$ cat src/rtl/mux4_rr_sel.sv
// Purpose : four-lane round-robin arbiter feeding a registered 4:1 selector that drives Z plus the SL1/SL0 select pair.
// Latency : 1 cycle from V[i] to ZV; 1 beat per cycle while ZR=1, and a new beat can load in the same cycle the held beat is consumed.
// Backpr. : ZR=0 with ZV=1 holds Z/SL/ZV and forces RDY=0; ZR reaches RDY combinationally.
//
// Ports:
//   CP        clock, rising edge
//   RST       synchronous active-high reset; it overrides every other event
//   V[3:0]    per-lane valid; A0..A3 carry the lane data (WIDTH bits each)
//   RDY[3:0]  per-lane accept; one-hot or zero; combinational from V, ZV, ZR and the internal state
//   Z, ZV     registered selected data and its valid flag
//   ZR        downstream ready
//   SL1, SL0  registered index of the lane whose beat is held in Z
//   LAST, ZL  present only when MUX4_RR_SEL_LOCK_EN is defined. LAST[i] marks the final beat
//             of a lane-i burst. ZL is the registered LAST of the held beat.
//
// Build option MUX4_RR_SEL_LOCK_EN: once a lane wins with LAST=0, the arbiter stays locked
// on that lane until the lane delivers a LAST=1 beat. The round-robin pointer moves only on LAST=1 grants.
module mux4_rr_sel #(
    parameter int WIDTH = 1
) (
    input  logic             CP,
    input  logic             RST,
    input  logic [3:0]       V,
    input  logic [WIDTH-1:0] A0,
    input  logic [WIDTH-1:0] A1,
    input  logic [WIDTH-1:0] A2,
    input  logic [WIDTH-1:0] A3,
    output logic [3:0]       RDY,
    output logic [WIDTH-1:0] Z,
    output logic             ZV,
    input  logic             ZR,
`ifdef MUX4_RR_SEL_LOCK_EN
    input  logic [3:0]       LAST,
    output logic             ZL,
`endif
    output logic             SL0,
    output logic             SL1
);

    logic [WIDTH-1:0] z_q;
    logic             zv_q;
    logic [1:0]       sl_q;
    logic [1:0]       ptr_q;

    logic             ld;
    logic [3:0]       elig;
    logic             found;
    logic [1:0]       win;
    logic [WIDTH-1:0] a_sel;

`ifdef MUX4_RR_SEL_LOCK_EN
    logic             lock_vld_q;
    logic [1:0]       lock_lane_q;
    logic             zl_q;
`endif

    // The output register can take a new beat when it is empty or is being drained this cycle.
    assign ld = ~zv_q | ZR;

`ifdef MUX4_RR_SEL_LOCK_EN
    // While locked, only the locked lane can win. An idle locked lane therefore blocks everyone else.
    assign elig = lock_vld_q ? (V & (4'b0001 << lock_lane_q)) : V;
`else
    assign elig = V;
`endif

    // Rotating priority search: start at ptr and take the first eligible lane.
    always_comb begin
        logic [1:0] idx;
        found = 1'b0;
        win   = ptr_q;
        idx   = ptr_q;
        for (int i = 0; i < 4; i++) begin
            idx = ptr_q + 2'(i);
            if (!found && elig[idx]) begin
                found = 1'b1;
                win   = idx;
            end
        end
    end

    always_comb begin
        a_sel = A0;
        case (win)
            2'd0:    a_sel = A0;
            2'd1:    a_sel = A1;
            2'd2:    a_sel = A2;
            default: a_sel = A3;
        endcase
    end

    // RDY is gated by RST, so no beat is accepted during a reset cycle.
    assign RDY = (found && ld && !RST) ? (4'b0001 << win) : 4'b0000;

    always_ff @(posedge CP) begin
        if (RST) begin
            z_q   <= '0;
            zv_q  <= 1'b0;
            sl_q  <= 2'd0;
            ptr_q <= 2'd0;
`ifdef MUX4_RR_SEL_LOCK_EN
            lock_vld_q  <= 1'b0;
            lock_lane_q <= 2'd0;
            zl_q        <= 1'b0;
`endif
        end else if (ld) begin
            if (found) begin
                z_q  <= a_sel;
                zv_q <= 1'b1;
                sl_q <= win;
`ifdef MUX4_RR_SEL_LOCK_EN
                zl_q <= LAST[win];
                if (LAST[win]) begin
                    lock_vld_q <= 1'b0;
                    ptr_q      <= win + 2'd1;
                end else begin
                    lock_vld_q  <= 1'b1;
                    lock_lane_q <= win;
                end
`else
                ptr_q <= win + 2'd1;
`endif
            end else begin
                // Drained with nothing to replace it: drop valid. Data, select and pointer keep their values.
                zv_q <= 1'b0;
            end
        end
    end

    assign Z   = z_q;
    assign ZV  = zv_q;
    assign SL0 = sl_q[0];
    assign SL1 = sl_q[1];
`ifdef MUX4_RR_SEL_LOCK_EN
    assign ZL  = zl_q;
`endif

endmodule

$ cat config.mk
export PLATFORM = ihp-sg13g2
export DESIGN_NAME = mux4_rr_sel
export DESIGN_NICKNAME = d
export VERILOG_FILES = /design/src/rtl/mux4_rr_sel.sv
export SDC_FILE = /design/constraint.sdc
export NUM_CORES = 1
export LEC_CHECK = 0
export ABC_AREA = 1
export BUFFER_PORTS_ARGS = -buffer_cell sg13g2_buf_2
export CORE_AREA = 20 20 83 86
export DETAILED_ROUTE_END_ITERATION = 8
export DIE_AREA = 0 0 103 106
export PLACE_DENSITY_LB_ADDON = 0.05
export SYNTH_ARGS = -nofsm -noshare
export SYNTH_HDL_FRONTEND = slang
export SYNTH_SLANG_ARGS = --single-unit
$ cat constraint.sdc
create_clock -name CP -period 2.6 [get_ports CP]
set_clock_uncertainty 0.05 [all_clocks]
set_input_delay 0.52 -clock CP [delete_from_list [all_inputs] [get_ports CP]]
set_output_delay 0.52 -clock CP [all_outputs]
set_load 0.01 [all_outputs]
==> impl_metrics.ini, run 1 <==
[status]
status = completed

[worst_setup_path]
endpoint_kind = primary output
r2r_start = ptr_q[0]
r2r_slack_ns = 0.98
critPathMaxStageDelay_ns = 0.26
slowest_stage = o21ai_1
r2r-end = Z
crit_fanout = 8
path_class = in2out
worstRegToRegCells = 13
cp_data_arrival_time_ns = 1.64
crit_chain = buf_2 > nand2_1 > nand2_1 > nand2_1 > nand2_2 > nor2_2 > nand2_1 > o21ai_1 > inv_2 > nand2_1 > nor3_1 > buf_2
crit_top_cell = nand2_1
worstPathRequired_ns = 2.03
startpoint_type = input pin

[power]
ir_drop_v = 0.002248
internal_power_uw = 363.6
p_seq_share_pct = 29.9
power_uw = 671.7
p_clk_share_pct = 6.4
p_leak_nw = 158.5
combPwrFrac_pct = 63.7
p_sw_share_pct = 45.85
power_switching_uw = 308.0
power_density_nw_per_um2 = 537.3

[route]
ant_nets = 0
first_pass_iters = 4
post_drt_wl_per_cell_um = 18.78
drc = 0
totalWireLength_um = 2122
vias = 609
drtIter0Drc = 27
viasPerCell = 5.389

[clocking]
numCtsBuffers = 3
clk_latency_ns = 0.15
clk_path_buf_depth = 2
cts.sink_count = 6
cts_hold_buf = 0
cts_tree = done
cts.repair.resized = 0
root_buffer = buf_2
cts.clk_slew.worst_paths_ns = 0.04
postCtsSetupRepairBufs = 0
h-tree-depth = 1

[run]
drv_cap = 0

[timing]
setup_viol = 0
post-route-period-util_pct = 84.94
slew_headroom_pct = 88.07
fin_setup_tns_ns = 0
min_period_ns = 2.209
final_hold_viol_count = 0
tightest_slew_ns = 0.2992
grt_setup_unrepaired = false
drv_fanout = 0
max_freq_mhz = 452.8
hold_ws_ns = 0.2774
slew_violations = 0
setup_ws_ns = 0.3915

[min_path]
hold_end = ZV
hp-class = reg2reg
hp-start = ZV
worstHoldPathCells = 2

[synthesis]
synth_top_area_cell = dfrbpq_1
yosys_warnings = 1
synth-simple-area-share_pct = 46.49
synthXorXnorAreaFrac_pct = 5.351
ys_seq_area_share_pct = 27.09
synth_area_per_cell_um2 = 12.33
muxShareOfSynthArea_pct = 0
synth-seq-cells = 6
syn_inst = 88
ys_types = 22
synth_comb_area_leader = simple AND/OR/NAND/NOR gates
synth_top_area_share_pct = 27.09
netlist_area_um2 = 1085
synth-compound-area-share_pct = 9.197
synth_top_cells_by_area = dfrbpq_1 27%, nand2_1 17%, nand2_2 9.0%, nand3_1 8.4%, a21oi_1 5.0%

[layout]
nets = 126
num-fill-cells = 279
fin_util_pct = 33.13
drive_above_1_share_pct = 32.74
area_growth_pct = 15.22
diodes = 0

[placement]
gp_congestion = 0.5222
hpwl_um = 1795
dp_slack_ns = 0.3894
port_buffers = 18

[floorplan]
coreArea_um2 = 3774
nWellTaps = 0
fp-row-count = 16
ios = 19
die_h_um = 106
die_w_um = 103
start_util_pct = 28.75
die-area_um2 = 10920

[global_route]
overflow = 0
grt_pass1_vias = 654
antenna_found_initial = 0
grt_max_degree = 9
grt_first_pass_wirelength_um = 3686
grt_use_total_pct = 3.150
[metal layers]
layer | share of wire, % | global-route usage (%) | vias to the layer above | wire length (um)
Metal4 | 0.33 | 0 | 0 | 7
Metal2 | 53 | 7.954 | 272 | 1127
Metal3 | 47 | 5.069 | 2 | 988
Metal5 | 0 | 0 | - | 0
Metal1 | - | - | 335 | -
[stage by stage]
step / area, um2 / instances
final: 1250 / 113
after floorplan: 1121 / 93
after detailed placement: 1223 / 110
after global placement: 1223 / 110
after CTS: 1250 / 113
after global routing: 1250 / 113
[cell families after synthesis]
kind of cell | Yosys count
other cells | 1
compound gates | 11
buf+inv | 8
simple gates | 58
flops | 6
xor+xnor | 4
[state kept, by name, summed over array words and instances (netlist names)]
name,count
ptr_q,2
ZV,1
sl_q,2
Z,1
[cell type report]
class                           instances  area, um2  area share (%)
Tie cell                                6      43.55           3.483
Multi-Input combinational cell         73      662.3           52.98
Clock buffer                            3      27.22           2.177
Inverter                                6      52.62           4.209
Sequential cell                         6      293.9           23.51
Timing Repair Buffer                   19      170.6           13.64
[worst max-delay path: cells and delay by family]
kind / cells / cell delay, ns
buffers and inverters: 3 / 0.30
AOI/OAI and AO/OA: 1 / 0.26
and+or+nand+nor: 8 / 0.55
[synthesized netlist by cell type]
| library cell | n |
|---|---|
| nand2_1 | 25 |
| nand3_1 | 10 |
| nand2_2 | 9 |
| a21oi_1 | 6 |
| dfrbpq_1 | 6 |
| o21ai_1 | 5 |
| nor3_1 | 4 |
| inv_1 | 3 |
| nor2_1 | 3 |
| xnor2_1 | 3 |
| nor2_2 | 2 |
| nor2b_2 | 2 |
| buf_16 | 1 |
| buf_8 | 1 |
| inv_2 | 1 |
| inv_4 | 1 |
| inv_8 | 1 |
| nand2b_1 | 1 |
| nand4_1 | 1 |
| nor2b_1 | 1 |
| tiehi | 1 |
| xor2_1 | 1 |
[cell usage in the layout, fill, tap and decap left out, drive strengths merged]
cell type and n:
xnor2 3, inv 6, xor2 1, nor3 4, nand4 1, nand2 34
nor2 5, a21oi 6, nand2b 1, buf 22, nor2b 3, tiehi 6
dfrbpq 6, nand3 10, o21ai 5
[power by group through the flow]
| stage | Clock (mW) | Sequential, mW | Combinational, mW |
|---|---|---|---|
| after floorplan | 0 | 0.190 | 0.367 |
| after global placement | 0 | 0.203 | 0.429 |
| after detailed placement | 0 | 0.203 | 0.431 |
| after CTS | 0.0444 | 0.202 | 0.433 |
| after global routing | 0.0500 | 0.206 | 0.492 |
| final | 0.0431 | 0.201 | 0.428 |
[worst max-delay path by stage]
stage	start	end	slack, ns
2_1_floorplan	V[1]	RDY[1]	0.69
3_3_place_gp	V[0]	RDY[2]	0.36
3_5_place_dp	V[0]	RDY[2]	0.39
4_1_cts	V[0]	RDY[2]	0.39
5_1_grt	ptr_q[0]	RDY[2]	0.17
6_report	V[0]	RDY[2]	0.39
(Power assumes the default switching activity.)
==> run 2, diff against run 1 <==
--- a/config.mk
+++ b/config.mk
@@ -5,7 +5,7 @@
 export SDC_FILE = /design/constraint.sdc
 export NUM_CORES = 1
 export LEC_CHECK = 0
-export ABC_AREA = 1
+export ABC_AREA = 0
 export BUFFER_PORTS_ARGS = -buffer_cell sg13g2_buf_2
 export CORE_AREA = 20 20 83 86
 export DETAILED_ROUTE_END_ITERATION = 8
==> constraint.sdc (replaced) <==
create_clock -name CP -period 1.85 [get_ports CP]
set_clock_uncertainty 0.05 [all_clocks]
set_input_delay 0.37 -clock CP [delete_from_list [all_inputs] [get_ports CP]]
set_output_delay 0.37 -clock CP [all_outputs]
set_load 0.01 [all_outputs]
==> impl_metrics.ini, run 2 <==
[floorplan]
start_util_pct = 20.05
ios = 19
coreArea_um2 = 3774
die_w_um = 103
fp-row-count = 16
die_h_um = 106
die-area_um2 = 10920
nWellTaps = 0

[global_route]
overflow = 0
grt_first_pass_wirelength_um = 2764
antenna_found_initial = 0
grt_max_degree = 8
grt_use_total_pct = 2.437
grt_pass1_vias = 438

[synthesis]
syn_inst = 54
netlist_area_um2 = 756.6
synth_top_cells_by_area = dfrbpq_1 39%, nand2b_1 9.6%, nor2_1 7.7%, nand2_1 5.8%, mux4_1 5.0%
synth_area_per_cell_um2 = 14.01
synthTopCellsByCount = 8 x nand2b_1, 8 x nor2_1, 6 x dfrbpq_1, 6 x nand2_1
ys_seq_area_share_pct = 38.85
synth_top_area_cell = dfrbpq_1
yosys_warnings = 1
synth-main-ff-cell = dfrbpq_1
ys_types = 19
synth-seq-cells = 6
synth_top_area_share_pct = 38.85

[route]
totalWireLength_um = 1721
wl_metal3_um = 815
post_drt_wl_per_cell_um = 21.25
wl_metal4_um = 2
drc = 0
viasPerCell = 4.877
metal2_length_um = 904
first_pass_iters = 3
drtIter0Drc = 11
ant_nets = 0
vias = 395

[clocking]
cts.sink_count = 6
numCtsBuffers = 3
cts.clk_slew.worst_paths_ns = 0.04
cts_tree = done
root_buffer = buf_2
postCtsSetupRepairBufs = 0
cts_hold_buf = 0
clk_path_buf_depth = 2
h-tree-depth = 1
cts.repair.resized = 0
clk_latency_ns = 0.14

[layout]
diodes = 0
fin_util_pct = 26.25
area_growth_pct = 30.94
num-fill-cells = 279
nets = 94
final_common_cell = buf_2
top_regs = ptr_q x2, sl_q x2
drive_above_1_share_pct = 30.86
stdcell_count = 81
layout_common_cells = 21 x buf_2, 8 x nand2b_1, 8 x nor2_1

[timing]
post-route-period-util_pct = 85.59
drv_fanout = 0
fin_setup_tns_ns = 0
final_hold_viol_count = 0
slew_headroom_pct = 91.22
grt_setup_unrepaired = false
setup_viol = 0
tightest_slew_ns = 0.2201
slew_violations = 0
min_period_ns = 1.583
max_freq_mhz = 631.5

[power]
p_leak_nw = 174.2
p_seq_share_pct = 56.3
internal_power_uw = 274.1
ir_drop_v = 0.0009744
p_sw_share_pct = 23.60
p_clk_share_pct = 17.3
combPwrFrac_pct = 26.4
power_density_nw_per_um2 = 362.4
power_switching_uw = 84.73

[worst_setup_path]
critPathMaxStageDelay_ns = 0.18
path_buf_inv = 2
endpoint_kind = primary output
slowest_stage = nand2b_1
crit_top_cell = nor2_1
cp_data_arrival_time_ns = 1.16
path_class = in2out
crit_fanout = 5
worstPathRequired_ns = 1.43
crit_chain = buf_2 > nor2_1 > nor2b_1 > nand2b_1 > nor2_1 > nand2_1 > nor2_1 > buf_2
startpoint_type = input pin
critPathTopFamily = simple AND/OR/NAND/NOR gates

[placement]
port_buffers = 18
hpwl_um = 1429
gp_congestion = 0.5232
place_inst = 78

[run]
drv_cap = 0

[status]
status = completed

[min_path]
hp-class = reg2reg
## run 2: cell type report
| class | instances | area, um2 | area share [%] |
|---|---|---|---|
| multi-input cells | 44 | 439.1 | 44.32 |
| repair buffers | 19 | 170.6 | 17.22 |
| flip-flops and latches | 6 | 293.9 | 29.67 |
| clock buffers | 3 | 27.22 | 2.747 |
| inverters | 3 | 16.33 | 1.648 |
| tie cells | 6 | 43.55 | 4.396 |
## run 2: per-layer routing
| layer | vias up | track usage, % | share of wire, % |
|---|---|---|---|
| Metal4 | 0 | 0 | 0.12 |
| Metal5 | - | 0 | 0 |
| Metal3 | 2 | 4.312 | 47 |
| Metal1 | 234 | - | - |
| Metal2 | 159 | 5.609 | 53 |
## run 2: power by group through the flow
stage          sequential (mW)  clock (mW)  combinational (mW)
6_report                 0.202      0.0621              0.0948
3_3_place_gp             0.205           0              0.0969
5_1_grt                  0.204      0.0716               0.105
4_1_cts                  0.203      0.0657              0.0965
3_5_place_dp             0.204           0              0.0964
2_1_floorplan            0.204           0              0.0609
## run 2: worst reg2reg max path, stage by stage (launching register included)
cell and delay, ns:
dfrbpq_1 0.25, nand2b_1 0.10, o21ai_1 0.05, a221oi_1 0.19, buf_1 0.16, mux4_1 0.12
nand2_2 0.06, a21oi_2 0.07
## run 2: worst paths after layout
path / startpoint / end / slack [ns] / depth (start not counted)
worst max-delay path: V[0] / RDY[1] / 0.27 / 8
worst min-delay path: sl_q[0] / sl_q[0] / 0.25 / 2
worst max register to register: ptr_q[1] / Z / 0.69 / 7
worst min register to register: sl_q[0] / sl_q[0] / 0.25 / 2
## run 2: per-stage QoR
stage / total power [mW] / instance area (um2) / worst slack, ns / hold slack (ns)
CTS: 0.3647 / 990.7 / 0.2615 / 0.2551
finish: 0.3590 / 990.7 / 0.2665 / 0.2486
global route: 0.3806 / 990.7 / 0.1736 / 0.2750
floorplan: 0.2651 / 792.9 / 0.4144 / 0.2464
global placement: 0.3020 / 963.4 / 0.2537 / 0.2439
detailed placement: 0.3008 / 963.4 / 0.2669 / 0.2434
## run 2: cells by family after synthesis
family / count (synthesis) / synth area share (%)
AO/OA/AOI/OAI: 9 / 12.23
multiplexers: 1 / 5.036
buffers and inverters: 3 / 2.158
other: 1 / 0.9592
AND/OR/NAND/NOR: 33 / 38.85
flip-flops: 6 / 38.85
XOR/XNOR: 1 / 1.918
==> run 3, diff against run 2 <==
--- a/config.mk
+++ b/config.mk
@@ -7,9 +7,9 @@
 export LEC_CHECK = 0
 export ABC_AREA = 0
 export BUFFER_PORTS_ARGS = -buffer_cell sg13g2_buf_2
-export CORE_AREA = 20 20 83 86
+export CORE_AREA = 35 35 98 101
 export DETAILED_ROUTE_END_ITERATION = 8
-export DIE_AREA = 0 0 103 106
+export DIE_AREA = 0 0 133 136
 export PLACE_DENSITY_LB_ADDON = 0.05
 export SYNTH_ARGS = -nofsm -noshare
 export SYNTH_HDL_FRONTEND = slang
==> impl_metrics.ini, run 3 (same netlist as run 2, synthesis figures left out) <==
[status]
status = completed

[clocking]
postCtsSetupRepairBufs = 0
cts.repair.resized = 0
clk_path_buf_depth = 2
numCtsBuffers = 3
clk_latency_ns = 0.14
cts_tree = done
cts_hold_buf = 0
cts.sink_count = 6
root_buffer = buf_2
cts.clk_slew.worst_paths_ns = 0.04
h-tree-depth = 1

[timing]
tightest_slew_ns = 0.2229
hold_ws_ns = 0.2458
max_freq_mhz = 645.0
grt_setup_unrepaired = false
setup_viol = 0
post-route-period-util_pct = 83.80
slew_violations = 0
slew_headroom_pct = 91.11
fin_setup_tns_ns = 0
min_period_ns = 1.550
drv_fanout = 0
final_hold_viol_count = 0

[placement]
hpwl_um = 1716
gp_congestion = 0.4913
port_buffers = 18

[worst_setup_path]
endpoint_kind = primary output
crit_start = V[3]
worstPathRequired_ns = 1.43
crit_chain = buf_2 > or2_1 > nor2b_1 > nand2b_1 > nor2_1 > nand2b_1 > nor2_1 > buf_2
crit_end = RDY[2]
worstRegToRegCells = 7
crit_fanout = 6
slowest_stage = nand2b_1
cp.depth = 8
r2r_start = ptr_q[1]
r2r_slack_ns = 0.67
path_buf_inv = 2
startpoint_type = input pin
cp_data_arrival_time_ns = 1.13
critPathMaxStageDelay_ns = 0.16
path_class = in2out
r2r-end = ptr_q[1]
critPathTopFamily = simple AND/OR/NAND/NOR gates

[layout]
top_regs = ptr_q x2, sl_q x2
num-fill-cells = 282
final_common_cell = buf_2
layout_common_cells = 21 x buf_2, 8 x nand2b_1, 8 x nor2_1
drive_above_1_share_pct = 30.86
area_growth_pct = 30.94
nets = 94
diodes = 0

[route]
wl_metal3_um = 1040
drc = 0
post_drt_wl_per_cell_um = 24.35
wl_metal4_um = 0
metal2_length_um = 931
first_pass_iters = 2
viasPerCell = 5.025
totalWireLength_um = 1972
drtIter0Drc = 33
ant_nets = 0
vias = 407

[floorplan]
die-area_um2 = 18090
fp-row-count = 16
die_w_um = 133
start_util_pct = 19.90
coreArea_um2 = 3803
die_h_um = 136
nWellTaps = 0
ios = 19

[power]
p_leak_nw = 176.6
power_density_nw_per_um2 = 361.4
ir_drop_v = 0.0008237

[min_path]
worstHoldPathCells = 2
hp-class = reg2reg

[global_route]
grt_max_degree = 8
grt_pass1_vias = 434
antenna_found_initial = 0
grt_first_pass_wirelength_um = 2966
grt_use_total_pct = 1.622
overflow = 0

[run]
drv_cap = 0
run 3: per-layer routing:
metal   share of wire (%)  GRT usage (%)  up-vias
Metal1                  -              -      234
Metal2                 47          3.296      173
Metal3                 53          3.185        0
Metal4                  0              0        0
Metal5                  0              0        -
run 3: worst min-delay path by stage:
stage / startpoint / end / slack, ns
2_1_floorplan: sl_q[0] / sl_q[0] / 0.25
3_3_place_gp: sl_q[1] / sl_q[1] / 0.25
3_5_place_dp: sl_q[0] / sl_q[0] / 0.24
4_1_cts: sl_q[0] / sl_q[0] / 0.25
5_1_grt: sl_q[0] / sl_q[0] / 0.27
6_report: sl_q[0] / sl_q[0] / 0.25
run 3: per-stage QoR:
step	area (um2)	worst slack, ns	utilization, %	instances	power (mW)
final	990.7	0.2997	26.05	81	0.3581
after global routing	990.7	0.1631	26.05	81	0.3804
after CTS	990.7	0.2607	26.05	81	0.3644
after detailed placement	963.4	0.2637	25.33	78	0.3029
after global placement	963.4	0.2865	25.33	78	0.3034
after floorplan	792.9	0.4144	-	59	0.2651
run 3: power by group:
group          internal [mW]  total (mW)  switching, mW
combinational         0.0481      0.0955         0.0475
clock                 0.0318      0.0596         0.0276
sequential             0.194       0.203        0.00860
total                  0.274       0.358         0.0837
run 3: tightest hold or removal path: stages (launching register included):
cell      delay [ns]
dfrbpq_1        0.18
nand2_1         0.03
a21oi_1         0.05
run 3: layout make-up:
cell class	count	area, um2	area share, %
clock buffer	3	27.22	2.747
inverter	3	16.33	1.648
multi-input combinational	44	439.1	44.32
sequential	6	293.9	29.67
tie	6	43.55	4.396
timing repair buffer	19	170.6	17.22
